<file path="src/rtl/ppa_seq_pkg.sv">
// Shared types and helpers for the nibble-serial prefix-adder sequencer.
package ppa_seq_pkg;

  localparam int NIB_W = 4;

  typedef enum logic [1:0] {
    IDLE = 2'd0,
    RUN  = 2'd1,
    DONE = 2'd2
  } state_t;

  // Width of an index counting 0..n-1; never returns less than 1 bit.
  function automatic int clog2(input int n);
    int w;
    w = 1;
    while ((1 << w) < n) w = w + 1;
    return w;
  endfunction

endpackage

</file>
<file path="src/rtl/ppa_nibble_slice.sv">
// 4-bit Brent-Kung prefix adder slice with carry-in and carry-out, plus the
// pre/black/grey/post cells it is assembled from.
module ppa_pre_cell (
  input  logic a,
  input  logic b,
  output logic g,
  output logic p
);
  assign g = a & b;
  assign p = a ^ b;
endmodule

module ppa_black_cell (
  input  logic g_hi,
  input  logic p_hi,
  input  logic g_lo,
  input  logic p_lo,
  output logic g,
  output logic p
);
  assign g = g_hi | (p_hi & g_lo);
  assign p = p_hi & p_lo;
endmodule

module ppa_grey_cell (
  input  logic g_hi,
  input  logic p_hi,
  input  logic g_lo,
  output logic g
);
  assign g = g_hi | (p_hi & g_lo);
endmodule

module ppa_post_cell (
  input  logic p,
  input  logic c,
  output logic s
);
  assign s = p ^ c;
endmodule

module ppa_nibble_slice
  import ppa_seq_pkg::*;
(
  input  logic [NIB_W-1:0] a,
  input  logic [NIB_W-1:0] b,
  input  logic             cin,
  output logic [NIB_W-1:0] sum,
  output logic             cout
);
  logic [NIB_W-1:0] g;
  logic [NIB_W-1:0] p;
  logic [NIB_W:0]   c;
  logic             g32;
  logic             p32;

  for (genvar gi = 0; gi < NIB_W; gi++) begin : g_pre
    ppa_pre_cell u_pre (.a(a[gi]), .b(b[gi]), .g(g[gi]), .p(p[gi]));
  end

  // cin acts as the generate term of a virtual bit -1, so c[i] is the
  // group generate of bits i-1..-1.
  assign c[0] = cin;
  ppa_grey_cell  u_c1  (.g_hi(g[0]), .p_hi(p[0]), .g_lo(c[0]), .g(c[1]));
  ppa_black_cell u_g32 (.g_hi(g[3]), .p_hi(p[3]), .g_lo(g[2]), .p_lo(p[2]),
                        .g(g32), .p(p32));
  ppa_grey_cell  u_c2  (.g_hi(g[1]), .p_hi(p[1]), .g_lo(c[1]), .g(c[2]));
  ppa_grey_cell  u_c4  (.g_hi(g32),  .p_hi(p32),  .g_lo(c[2]), .g(c[4]));
  ppa_grey_cell  u_c3  (.g_hi(g[2]), .p_hi(p[2]), .g_lo(c[2]), .g(c[3]));

  for (genvar gi = 0; gi < NIB_W; gi++) begin : g_post
    ppa_post_cell u_post (.p(p[gi]), .c(c[gi]), .s(sum[gi]));
  end

  assign cout = c[NIB_W];
endmodule

</file>
<file path="src/rtl/ppa_multiword_seq.sv">
// WIDTH-bit adder that walks one shared 4-bit prefix slice over the operands,
// LSB nibble first. Define PPA_SEQ_SUB_EN to add the op_sub subtract port.
module ppa_multiword_seq
  import ppa_seq_pkg::*;
#(
  parameter int WIDTH = 16
) (
  input  logic             clk,
  input  logic             rst,
  input  logic             in_valid,
  output logic             in_ready,
  input  logic [WIDTH-1:0] a,
  input  logic [WIDTH-1:0] b,
  input  logic             cin,
`ifdef PPA_SEQ_SUB_EN
  input  logic             op_sub,
`endif
  output logic             out_valid,
  input  logic             out_ready,
  output logic [WIDTH-1:0] sum,
  output logic             cout,
  output logic             busy
);
  localparam int NIB_CNT = WIDTH / NIB_W;
  localparam int IDX_W   = clog2(NIB_CNT);

  if ((WIDTH % NIB_W) != 0 || WIDTH < NIB_W) begin : g_bad_width
    $error("ppa_multiword_seq: WIDTH must be a multiple of 4 and at least 4");
  end

  state_t           state_reg;
  state_t           state_next;
  logic [WIDTH-1:0] a_reg;
  logic [WIDTH-1:0] b_reg;
  logic             carry_reg;
  logic [IDX_W-1:0] idx_reg;
  logic             cout_reg;

  logic [WIDTH-1:0] b_cap;
  logic             cin_cap;
  logic             last_nib;

  logic [NIB_W-1:0] a_nib [NIB_CNT];
  logic [NIB_W-1:0] b_nib [NIB_CNT];
  logic [NIB_W-1:0] slice_sum;
  logic             slice_cout;

  // Subtraction is a + ~b + 1, so the inversion happens once at capture.
`ifdef PPA_SEQ_SUB_EN
  assign b_cap   = op_sub ? ~b : b;
  assign cin_cap = op_sub | cin;
`else
  assign b_cap   = b;
  assign cin_cap = cin;
`endif

  assign last_nib = (idx_reg == IDX_W'(NIB_CNT - 1));

  always_ff @(posedge clk) begin
    if (rst) begin
      state_reg <= IDLE;
    end else begin
      state_reg <= state_next;
    end
  end

  always_comb begin
    state_next = state_reg;
    in_ready   = 1'b0;
    out_valid  = 1'b0;
    busy       = 1'b0;
    case (state_reg)
      IDLE: begin
        in_ready = 1'b1;
        if (in_valid) state_next = RUN;
      end
      RUN: begin
        busy = 1'b1;
        if (last_nib) state_next = DONE;
      end
      DONE: begin
        busy      = 1'b1;
        out_valid = 1'b1;
        if (out_ready) state_next = IDLE;
      end
      default: state_next = IDLE;
    endcase
  end

  always_ff @(posedge clk) begin
    if (rst) begin
      a_reg     <= '0;
      b_reg     <= '0;
      carry_reg <= 1'b0;
      idx_reg   <= '0;
      cout_reg  <= 1'b0;
    end else begin
      case (state_reg)
        IDLE: begin
          if (in_valid) begin
            a_reg     <= a;
            b_reg     <= b_cap;
            carry_reg <= cin_cap;
            idx_reg   <= '0;
          end
        end
        RUN: begin
          carry_reg <= slice_cout;
          if (last_nib) begin
            cout_reg <= slice_cout;
            idx_reg  <= '0;
          end else begin
            idx_reg <= idx_reg + 1'b1;
          end
        end
        default: ;
      endcase
    end
  end

  for (genvar gi = 0; gi < NIB_CNT; gi++) begin : g_nib
    logic [NIB_W-1:0] nib_reg;

    assign a_nib[gi] = a_reg[gi*NIB_W +: NIB_W];
    assign b_nib[gi] = b_reg[gi*NIB_W +: NIB_W];

    always_ff @(posedge clk) begin
      if (rst) begin
        nib_reg <= '0;
      end else if (state_reg == RUN && idx_reg == IDX_W'(gi)) begin
        nib_reg <= slice_sum;
      end
    end

    assign sum[gi*NIB_W +: NIB_W] = nib_reg;
  end

  ppa_nibble_slice u_slice (
    .a    (a_nib[idx_reg]),
    .b    (b_nib[idx_reg]),
    .cin  (carry_reg),
    .sum  (slice_sum),
    .cout (slice_cout)
  );

  assign cout = cout_reg;

endmodule

</file>
<file path="config.mk">
export PLATFORM = ihp-sg13g2
export DESIGN_NAME = ppa_multiword_seq
export DESIGN_NICKNAME = d
export VERILOG_FILES = /design/src/rtl/ppa_seq_pkg.sv /design/src/rtl/ppa_nibble_slice.sv /design/src/rtl/ppa_multiword_seq.sv
export SDC_FILE = /design/constraint.sdc
export NUM_CORES = 1
export LEC_CHECK = 0
export BUFFER_PORTS_ARGS = -buffer_cell sg13g2_buf_2
export CAP_MARGIN = 0
export CORE_MARGIN = 22
export CORE_UTILIZATION = 45
export CTS_CLUSTER_DIAMETER = 150
export DETAILED_ROUTE_END_ITERATION = 16
export PLACE_DENSITY = 0.77
export SYNTH_ARGS = -nofsm -noshare
export SYNTH_HDL_FRONTEND = slang
export SYNTH_SLANG_ARGS = --single-unit
</file>
<file path="constraint.sdc">
create_clock -name clk -period 2.3 [get_ports clk]
set_input_delay 0.46 -clock clk [delete_from_list [all_inputs] [get_ports clk]]
set_output_delay 0.46 -clock clk [all_outputs]
set_load 0.01 [all_outputs]
</file>
After elaboration in Yosys (flattened, before gate mapping):

Cells that the tools add are included.

* add/sub/neg operators: 1
* order comparisons: 1
* equality and inequality tests: 8
* mux-type cells: 18
* bitwise gates (word level): 24
* reductions and logical operators: 12

Operators with widths (number)
* $bmux 4 s2: 2
* $mux 4: 4
* $and 1x1->1: 10
* $mux 2: 5
* $xor 1x1->1: 8
* $eq 2x2->1 const B: 3
* $ne 2x2->1 const B: 3
* $pmux 2 s3: 1
* $reduce_and 2->1: 3
* $or 1x1->1: 5
* $eq 2x1->1 const B: 2
* $logic_and 1x1->1: 4
* $logic_not 2->1: 2
* $mux 1: 4
* $pmux 2 s2: 1
* $ge 3x3->1 const B: 1
* $not 2->3: 1
* $reduce_and 3->1: 1
* $add 2x1->2 const B: 1
* $pmux 1 s2: 1
* $reduce_bool 2->1: 1
* $reduce_or 2->1: 1

* flip-flop bits (word level): 54
* input port bits: 37
* output and inout port bits: 20
* logic and storage cells: 74

Depth between registers and ports, before layout:

Gate-level depths: netlist of run 1.

* word-level depth: 12
* mapped depth: 7
* gate-level depth less buffers: 5

Hierarchy:

A second synthesis of run 1 with hierarchy kept.

* cells, all modules: 289
* area total of the unflattened synthesis: 5276.2 um^2

Modules (own cells, without submodules)
* ppa_multiword_seq: instances 1, cells an instance 271, area an instance 5051.2 um^2, sequential area each 2645.4 um^2
* ppa_pre_cell: instances 4, cells an instance 2, area an instance 23.6 um^2, sequential area each 0.0 um^2
* ppa_post_cell: instances 4, cells an instance 1, area an instance 14.5 um^2, sequential area each 0.0 um^2
* ppa_grey_cell: instances 4, cells an instance 1, area an instance 12.7 um^2, sequential area each 0.0 um^2
* ppa_black_cell: instances 1, cells an instance 2, area an instance 21.8 um^2, sequential area each 0.0 um^2

Least setup slack after synthesis of run 1:

OpenSTA, ideal clock, no wires.

* path type: reg2reg
* from: reg idx_reg[0]
* to: reg g_nib[0].nib_reg[3]
* library setup time: 0.124 ns
* arrival time: 1.215 ns
* data required time: 2.176 ns
* slack: 0.961 ns
* stages on the path, launching flop included: 7
* path buffers: 1
* period minus slack after synthesis: 1.339 ns
* cell sequence: dfrbpq_1 -> buf_16 -> mux4_1 -> o21ai_1 -> a21o_1 -> a221oi_1 -> or4_1

* longest elaborated chain between the ends: 12
* elaborated cells between the ends (all ways): 23
* those cells by class: mux (6); bitwise (15); reduce/logical (2)

RTL lines
* start, declared: RTL line ppa_multiword_seq.sv:36 `logic [IDX_W-1:0] idx_reg;`
* start signal, assigned: RTL line ppa_multiword_seq.sv:113 `idx_reg <= idx_reg + 1'b1;`
* $not 2->3 (not written as such): RTL line ppa_multiword_seq.sv:139, ppa_multiword_seq.sv:140
* $bmux 4 s2, on equally long branches: RTL line ppa_multiword_seq.sv:139, ppa_multiword_seq.sv:140
* $mux 4, on equally long branches (2 in series): RTL line ppa_multiword_seq.sv:139, ppa_multiword_seq.sv:140
* $xor 1x1->1: RTL line ppa_nibble_slice.sv:10 `assign p = a ^ b;`
* $and 1x1->1: RTL line ppa_nibble_slice.sv:31 `assign g = g_hi | (p_hi & g_lo);`
* $or 1x1->1: RTL line ppa_nibble_slice.sv:31
* $and 1x1->1: RTL line ppa_nibble_slice.sv:31
* $or 1x1->1: RTL line ppa_nibble_slice.sv:31
* $and 1x1->1: RTL line ppa_nibble_slice.sv:31
* $or 1x1->1: RTL line ppa_nibble_slice.sv:31
* $xor 1x1->1: RTL line ppa_nibble_slice.sv:39 `assign s = p ^ c;`
* end signal, assigned: RTL line ppa_multiword_seq.sv:131 `nib_reg <= slice_sum;`
* end, declared: RTL line ppa_multiword_seq.sv:122 `logic [NIB_W-1:0] nib_reg;`

Parallel ways exist; a longest one is shown, timed or not. The select of a mux whose other input is x is not followed.
A chain may end at the register's enable or synchronous reset.

Final worst setup path of run 1:

* from: reg idx_reg[0]
* to: reg g_nib[1].nib_reg[3]

* longest elaborated chain between the ends: 12
* elaborated cells between the ends (all ways): 23
* those cells by class: eq/ne (1); mux (6); bitwise (15); reduce/logical (1)

RTL lines (RTL line)
* $not 2->3 (not written as such): ppa_multiword_seq.sv:139, ppa_multiword_seq.sv:140
* $bmux 4 s2, on equally long branches: ppa_multiword_seq.sv:139, ppa_multiword_seq.sv:140
* $mux 4, on equally long branches (2 in series): ppa_multiword_seq.sv:139, ppa_multiword_seq.sv:140
* $xor 1x1->1: ppa_nibble_slice.sv:10
* $and 1x1->1: ppa_nibble_slice.sv:31
* $or 1x1->1: ppa_nibble_slice.sv:31
* $and 1x1->1: ppa_nibble_slice.sv:31
* $or 1x1->1: ppa_nibble_slice.sv:31
* $and 1x1->1: ppa_nibble_slice.sv:31
* $or 1x1->1: ppa_nibble_slice.sv:31
* $xor 1x1->1: ppa_nibble_slice.sv:39
* end signal, assigned: ppa_multiword_seq.sv:131
* end, declared: ppa_multiword_seq.sv:122

Parallel ways exist; a longest one is shown, timed or not. The select of a mux whose other input is x is not followed.

==> flow_summary.toml, run 1 <==
[finish]
fill_cells = 670
area_growth_pct = 19.59
antenna_cells = 0
fin_cells = 440
drive_gt1_share_pct = 15.23
layout.nets = 477
final_area_mm2 = 0.006193

[clock_network]
cts_buffer_depth = 2
cts_tree = "built"
clkSinkCount = 54
cts_resized = 0
cts_setup_buffers = 0
path_clk_slew_ns = 0.05
cts_root_buffer = "buf_4"
clk-insertion-delay-late_ns = 0.23
h-tree-depth = 3
cts_buffers = 9
cts_hold_buffers = 0

[die]
dieHeight_um = 151.3
core_mm2 = 0.01133
die_area_mm2 = 0.02288
taps = 0
row_count = 28
ios = 57
initial_utilization_pct = 45.71
chipWidth_um = 151.3

[setup_path]
max_stage_delay_ns = 0.32
crit_path_top_delay_cell = "mux4_1"
path_delay_family = "compound AO/OA/AOI/OAI gates"
path_buf_inv = 1
worstSetupEndpointType = "register"
worstPathCellList = "buf_1 > mux4_1 > a22oi_1 > a21o_1 > a221oi_1 > or4_1"
worstSetupPathType = "reg -> reg"
cp.arrival_ns = 1.75
worstSetupStartpointType = "register"
required_ns = 2.42
critical_path.max_fanout = 5

[sta]
setup_viol = 0
fmax_mhz = 613.2
layout_min_cycle_time_ns = 1.631
hold_violations = 0
slew-limit-headroom_pct = 86.98
fin_hold_ws_ns = 0.2989
period_share_pct = 70.90
final_max_slew_viol_count = 0
rsz0062_at_grt = "false"
worst_pin_slew_ns = 0.3265
setup_tns_ns = 0
fin_worst_skew_ns = 0.006486
drv_fanout = 0

[place]
numPortBuffers = 56
gp_congestion = 0.5176
placed_cells = 429
hpwlAfterDp_um = 8396
place_area_mm2 = 0.006051

[route]
finalWirelength_um = 10170
drt_drc_violations_left = 0
wl_metal2_um = 5599
first_iter_violations = 144
wire_per_inst_um = 23.12
wl_metal4_um = 254
topRoutingLayerUsed = "Metal4"
via_per_inst = 5.539
ant_nets = 0
firstDrtPassIters = 4
via_count = 2437
wl_metal3_um = 4317

[pwr]
power.total_uw = 1860
cellPowerDensity_mw_per_mm2 = 300.3
ir_worst_vdd_mv = 2.688
p_leak_uw = 0.3386

[logic_synthesis]
synth-seq-cells = 54
netlist_area_mm2 = 0.005178
netlist.area_leader.share_pct = 51.09
netlist_top_cells_area = "dfrbpq_1 51%, nand2_1 13%, a21oi_1 8.4%"
syn_area_per_cell_um2 = 16.34
synth_cells = 317
synth_top_area_cell = "dfrbpq_1"
synth-warning-count = 1
ys_seq_area_share_pct = 51.09
synth_cell_type_count = 28

[global_routing]
grt.total_usage_pct = 6.080
grt_max_degree = 9
antenna_found_initial = 0
gr-total-overflow = 0
grt_pass1_vias = 2539
grt_pass1_wl_um = 15930

[run_status]
status = "finished, final reports clean"

[run]
drv_cap = 0

[hold_path]
holdCritPathClass = "reg -> reg"
metal layers:
layer	track usage, %	up-vias
Metal5	0	-
Metal4	0	0
Metal3	9.087	39
Metal2	16.10	1072
Metal1	-	1326
cell families after synthesis:
logic type	Yosys count	share of synthesized area, %
buffers and inverters	28	4.450
AND/OR/NAND/NOR	149	23.34
other	1	0.1402
multiplexers	8	5.887
flip-flops	54	51.09
AO/OA/AOI/OAI	70	13.14
XOR/XNOR	7	1.962
worst min-delay path, cell delays in order (launching register included):
cell	delay (ns)
dfrbpq_1	0.18
nand3b_1	0.05
o21ai_1	0.04
layout by cell type, fill, tap and decap left out:
cell type   n
or4_1       4
buf_2      56
mux4_1      8
nor4_1      1
o21ai_1    11
xor2_1      2
nor3_1     17
a21o_2      1
buf_1      23
and3_1      1
and2_1      2
nand3_1     5
xnor2_1     5
a22oi_1     3
dfrbpq_1   54
a21oi_2     1
buf_4       9
a21o_1      2
nand2b_1   10
nor2b_1     1
nand3b_1    4
inv_1      10
nor2_1     12
a21oi_1    48
or2_1       2
nand2_1    90
tiehi      54
a221oi_1    4
final timing paths:
check,startpoint,endpoint,slack (ns),cells past startpoint
hold reg to reg,g_nib[1].nib_reg[2]$_SDFFE_PP0P_,g_nib[1].nib_reg[2]$_SDFFE_PP0P_,0.30,2
setup / recovery,idx_reg[0]$_SDFFE_PP0P_,g_nib[1].nib_reg[3]$_SDFFE_PP0P_,0.67,6
hold / removal,g_nib[1].nib_reg[2]$_SDFFE_PP0P_,g_nib[1].nib_reg[2]$_SDFFE_PP0P_,0.30,2
setup reg to reg,idx_reg[0]$_SDFFE_PP0P_,g_nib[1].nib_reg[3]$_SDFFE_PP0P_,0.67,6
report_power, final:
group	internal, uW	total, uW	switching, uW
Sequential	1320	1340	19.2
Clock	147	345	197
Combinational	76.2	179	103
Total	1540	1860	320
per-stage QoR:
step / setup WS [ns] / util [%]
after CTS: 0.6798 / 54.66
after detailed placement: 0.6928 / 53.41
final: 0.6692 / 54.66
after global routing: 0.5690 / 54.66
after floorplan: 0.9611 / -
after global placement: 0.7638 / 53.41
layout make-up:
type	instances	area, um^2	share of cell area [%]
sequential	54	2645	42.72
multi-input combinational	234	2295	37.06
timing repair buffer	79	675.0	10.90
tie	54	391.9	6.329
clock buffer	9	130.6	2.110
inverter	8	43.55	0.7032
clock inverter	2	10.89	0.1758
synthesized netlist by cell type:
cell type and instances:
mux4_1 8, nand2_1 90, or2_1 2, a221oi_1 4, or4_1 4, nor3_1 17, a21o_1 2, a22oi_1 3
nor2b_1 1, buf_1 17, nand3_1 5, nand3b_1 4, a21oi_2 1, buf_16 1, and3_1 1, xnor2_1 5
tiehi 1, a21o_2 1, nor2_1 12, nor4_1 1, nand2b_1 10, and2_1 2, xor2_1 2, dfrbpq_1 54
a21oi_1 48, buf_2 2, o21ai_1 11, inv_1 8
Power figures use the tool's default switching activity.
==> run 2, diff against run 1 <==
- PLACE_DENSITY: 0.77 -> 0.79
- clock period: 2.3 -> 1.4 ns (I/O delays scaled with it)
==> flow_summary.toml, run 2 (synthesis results as in run 1) <==
[run_status]
status = "finished, final reports clean"

[place]
place_area_mm2 = 0.006178
hpwlAfterDp_um = 8332
gp_congestion = 0.5365
numPortBuffers = 56

[hold_path]
holdCritPathClass = "in -> reg"
holdPathEnd = "a_reg[9]$_SDFFE_PP0P_"
hp-start = "a[9]"
hold_path_depth = 3

[sta]
fin_worst_skew_ns = 0.009335
layout_min_cycle_time_ns = 1.373
worst_pin_slew_ns = 0.2139
final_max_slew_viol_count = 0
drv_fanout = 0
fmax_mhz = 728.4
setup_tns_ns = 0
hold_violations = 0
slew-limit-headroom_pct = 91.47
rsz0062_at_grt = "true"
period_share_pct = 98.06
setup_viol = 0

[route]
wire_per_inst_um = 22.18
first_iter_violations = 81
via_count = 2557
firstDrtPassIters = 4
drt_drc_violations_left = 0
via_per_inst = 5.475
ant_nets = 0
finalWirelength_um = 10360

[run]
drv_cap = 0

[clock_network]
h-tree-depth = 3
clk-insertion-delay-late_ns = 0.24
cts_buffer_depth = 2
cts_hold_buffers = 0
cts_tree = "built"
cts_buffers = 9
path_clk_slew_ns = 0.05
cts_root_buffer = "buf_4"
clkSinkCount = 54

[global_routing]
grt_pass1_wl_um = 15860
grt.total_usage_pct = 6.084
grt_max_degree = 9
grt_pass1_vias = 2632
grt_use_metal4_pct = 0.2783
antenna_found_initial = 0
top_usage_layer = "Metal2"
gr-total-overflow = 0
grt_util_metal3_pct = 9.673
grtUsagemetal2_pct = 15.07

[die]
taps = 0
initial_utilization_pct = 45.71
die_area_mm2 = 0.02288
dieHeight_um = 151.3
ios = 57
chipWidth_um = 151.3
core_mm2 = 0.01133
row_count = 28

[setup_path]
critical_path.max_fanout = 6
rr_worst_depth = 6
r2r-start = "idx_reg[0]$_SDFFE_PP0P_"
rrSetupSlack_ns = 0.03
cp.arrival_ns = 1.49
required_ns = 1.52
worstSetupPathType = "reg -> reg"
r2r-end = "g_nib[2].nib_reg[3]$_SDFFE_PP0P_"
worstSetupStartpointType = "register"
worstSetupEndpointType = "register"

[finish]
antenna_cells = 0
area_growth_pct = 24.32
layout_common_cells = "90 x nand2_1, 59 x buf_2, 54 x tiehi, 50 x dfrbpq_1, 48 x a21oi_1"
multi_input_area_mm2 = 0.002301
drive_gt1_share_pct = 16.70
fill_cells = 650
regArea_mm2 = 0.002653
final_area_mm2 = 0.006437
mostFrequentLayoutCell = "nand2_1"
layout.nets = 504

[pwr]
ir_worst_vdd_mv = 3.720
cellPowerDensity_mw_per_mm2 = 480.3
p_leak_uw = 0.3276
-- run 2: cell count changes in the layout (fill, tap and decap cells not counted) --
| cell | before | now |
|---|---|---|
| buf_8 | 0 | 1 |
| nand2b_1 | 10 | 9 |
| buf_2 | 56 | 59 |
| nand2b_2 | 0 | 1 |
| buf_1 | 23 | 44 |
| buf_4 | 9 | 11 |
| dfrbpq_1 | 54 | 50 |
| dfrbpq_2 | 0 | 4 |
-- run 2: through the flow --
stage | total power, uW | std cells | worst slack, ns | hold slack (ns) | utilization [%]
3_3_place_gp | 2515 | 446 | 0.02479 | 0.2863 | 54.53
6_report | 3092 | 467 | 0.02712 | 0.2095 | 56.82
3_5_place_dp | 2525 | 446 | -0.06925 | 0.2908 | 54.53
4_1_cts | 3095 | 457 | 0.005813 | 0.1947 | 55.83
2_1_floorplan | 2418 | 370 | 0.06115 | 0.2772 | -
5_1_grt | 3192 | 467 | -0.02343 | 0.1785 | 56.82
-- run 2: repair_timing --
action / CTS / global route
resized for setup: 3 / 8
setup endpoints to repair: 12 / 9
setup buffers: 0 / 10
cloned: 0 / 0
pin swaps: 0 / 5
hold endpoints to repair: 0 / 0
-- run 2: cell type report --
type                    instances  area share [%]
flip-flops and latches         54           41.21
multi-input cells             234           35.74
repair buffers                106           14.09
tie cells                      54           6.088
clock buffers                   9           2.029
inverters                       8          0.6764
clock inverters                 2          0.1691
-- run 2: worst max-delay path by stage --
stage	startpoint	endpoint	slack, ns	cells after the start
after floorplan	idx_reg[0]$_SDFFE_PP0P_	g_nib[0].nib_reg[3]$_SDFFE_PP0P_	0.06	6
after global placement	idx_reg[0]$_SDFFE_PP0P_	g_nib[0].nib_reg[3]$_SDFFE_PP0P_	0.02	6
after detailed placement	idx_reg[0]$_SDFFE_PP0P_	g_nib[2].nib_reg[3]$_SDFFE_PP0P_	-0.07	6
after CTS	idx_reg[1]$_SDFFE_PP0P_	g_nib[2].nib_reg[3]$_SDFFE_PP0P_	0.006	7
after global routing	idx_reg[0]$_SDFFE_PP0P_	g_nib[2].nib_reg[3]$_SDFFE_PP0P_	-0.02	6
final	idx_reg[0]$_SDFFE_PP0P_	g_nib[2].nib_reg[3]$_SDFFE_PP0P_	0.03	6
-- run 2: worst max-delay path, cell delays in order, from the launching register on --
cell and delay (ns):
dfrbpq_2 0.26, mux4_1 0.30, o21ai_1 0.10, buf_2 0.13
a21o_1 0.16, a221oi_1 0.10, or4_1 0.19
-- run 2: power breakdown --
part / switching (uW) / total, uW / internal [uW]
logic: 177 / 320 / 143
registers: 29.3 / 2190 / 2160
clock network: 337 / 579 / 242
total: 543 / 3090 / 2550
-- run 2: routing by layer --
layer   vias to the layer above  wire length (um)
Metal1                     1384                 -
Metal2                     1121              5375
Metal3                       52              4640
Metal4                        0               343
Metal5                        -                 0
==> run 3, diff against run 2 <==
- RECOVER_POWER: not set -> 50
==> flow_summary.toml, run 3 (synthesis results as in run 1) <==
[run_status]
status = "finished, final reports clean"

[finish]
fill_cells = 659
layout.nets = 504
fin_cells = 467
antenna_cells = 0
drive_gt1_share_pct = 12.42
layout_common_cells = "90 x nand2_1, 63 x buf_1, 54 x tiehi, 50 x dfrbpq_1, 48 x a21oi_1"
area_growth_pct = 23.55
final_util_pct = 56.47
mostFrequentLayoutCell = "nand2_1"

[global_routing]
grt_use_metal4_pct = 0.2783
antenna_found_initial = 0
grtUsagemetal2_pct = 15.07
grt_util_metal3_pct = 9.673
grt_pass1_vias = 2632
grt_pass1_wl_um = 15860
grt.total_usage_pct = 6.084
gr-total-overflow = 0
grt_max_degree = 9
top_usage_layer = "Metal2"

[route]
drt_drc_violations_left = 0
via_count = 2560
finalWirelength_um = 10360
ant_nets = 0
firstDrtPassIters = 4
via_per_inst = 5.482
wire_per_inst_um = 22.18
first_iter_violations = 118

[sta]
period_share_pct = 98.32
final_max_slew_viol_count = 0
slew-limit-headroom_pct = 91.52
fmax_mhz = 726.5
drv_fanout = 0
hold_violations = 0
rsz0062_at_grt = "true"
fin_worst_skew_ns = 0.01044
fin_hold_ws_ns = 0.2084
setup_viol = 0
worst_pin_slew_ns = 0.2125
layout_min_cycle_time_ns = 1.376

[clock_network]
clk-insertion-delay-late_ns = 0.24
clkSinkCount = 54
cts_buffer_depth = 2
h-tree-depth = 3
cts_hold_buffers = 0
path_clk_slew_ns = 0.05
cts_buffers = 9
cts_tree = "built"
cts_root_buffer = "buf_4"

[hold_path]
holdCritPathClass = "in -> reg"

[run]
drv_cap = 0

[die]
taps = 0
chipWidth_um = 151.3
ios = 57
initial_utilization_pct = 45.71
row_count = 28
dieHeight_um = 151.3
core_mm2 = 0.01133
die_area_mm2 = 0.02288

[setup_path]
path_buf_inv = 1
critical_path.max_fanout = 6
crit_path_top_delay_cell = "mux4_1"
worstPathCellList = "mux4_1 > o21ai_1 > buf_2 > a21o_1 > a221oi_1 > or4_1"
required_ns = 1.52
cp.arrival_ns = 1.50
worstSetupPathType = "reg -> reg"
path_delay_family = "compound AO/OA/AOI/OAI gates"
worstSetupEndpointType = "register"
max_stage_delay_ns = 0.30
worstSetupStartpointType = "register"

[place]
hpwlAfterDp_um = 8332
placed_cells = 446
numPortBuffers = 56
gp_congestion = 0.5365

[pwr]
intPower_uw = 2545
pwr-share-seq_pct = 71.0
switching_power_uw = 544.1
swShare_pct = 17.61
p_clk_share_pct = 18.8
p_leak_uw = 0.3274
cellPowerDensity_mw_per_mm2 = 483.0
combinationalPowerShare_pct = 10.3
ir_worst_vdd_mv = 4.054
==> run 3: cell types whose count changed in the layout (fill, tap and decap cells not counted) <==
cell / previous run / this run
buf_2: 59 / 40
nand2b_2: 1 / 0
nand2b_1: 9 / 10
buf_1: 44 / 63
==> run 3: worst paths after layout <==
path                                                  startpoint                          endpoint  slack, ns  depth (start not counted)
worst max-delay path                     idx_reg[0]$_SDFFE_PP0P_  g_nib[2].nib_reg[3]$_SDFFE_PP0P_       0.02                          6
worst min-delay path                                       b[15]            b_reg[15]$_SDFFE_PP0P_       0.21                          3
worst max register to register           idx_reg[0]$_SDFFE_PP0P_  g_nib[2].nib_reg[3]$_SDFFE_PP0P_       0.02                          6
worst min register to register  g_nib[2].nib_reg[0]$_SDFFE_PP0P_  g_nib[2].nib_reg[0]$_SDFFE_PP0P_       0.30                          2
==> run 3: tightest hold or removal path, stage by stage <==
cell,delay [ns]
buf_2,0.06
nand2_1,0.03
a21oi_1,0.05
==> run 3: stage by stage <==
step	setup TNS (ns)	power, uW	area, um^2	setup slack, ns
3_3_place_gp	0	2515	6178	0.02479
5_1_grt	-0.06594	3189	6398	-0.02343
3_5_place_dp	-0.3801	2525	6178	-0.06925
2_1_floorplan	0	2418	5563	0.06115
4_1_cts	0	3095	6325	0.005813
6_report	0	3090	6398	0.02354
==> run 3: final cells by class <==
cell class,count,area (um^2),share of cell area [%]
clock buffers,9,130.6,2.042
clock inverters,2,10.89,0.1702
multi-input cells,234,2295,35.88
inverters,8,43.55,0.6807
tie cells,54,391.9,6.126
flip-flops and latches,54,2653,41.46
repair buffers,106,872.7,13.64
==> run 3: power groups by stage <==
stage	Sequential [uW]	Clock, uW	Combinational, uW
after floorplan	2210	0	206
after global placement	2220	0	294
after detailed placement	2220	0	303
after CTS	2190	599	305
after global routing	2190	645	349
final	2190	580	317
==> run 3: what timing repair did <==
item	4_1_cts	5_1_grt
gates resized for setup	3	8
gates cloned	0	0
pin swaps	0	5
setup buffers	0	10
endpoints found under the setup margin	12	9
==> run 3: layer usage <==
layer / wire (um) / up-vias
Metal3: 4635 / 51
Metal5: 0 / -
Metal4: 354 / 0
Metal1: - / 1383
Metal2: 5368 / 1126
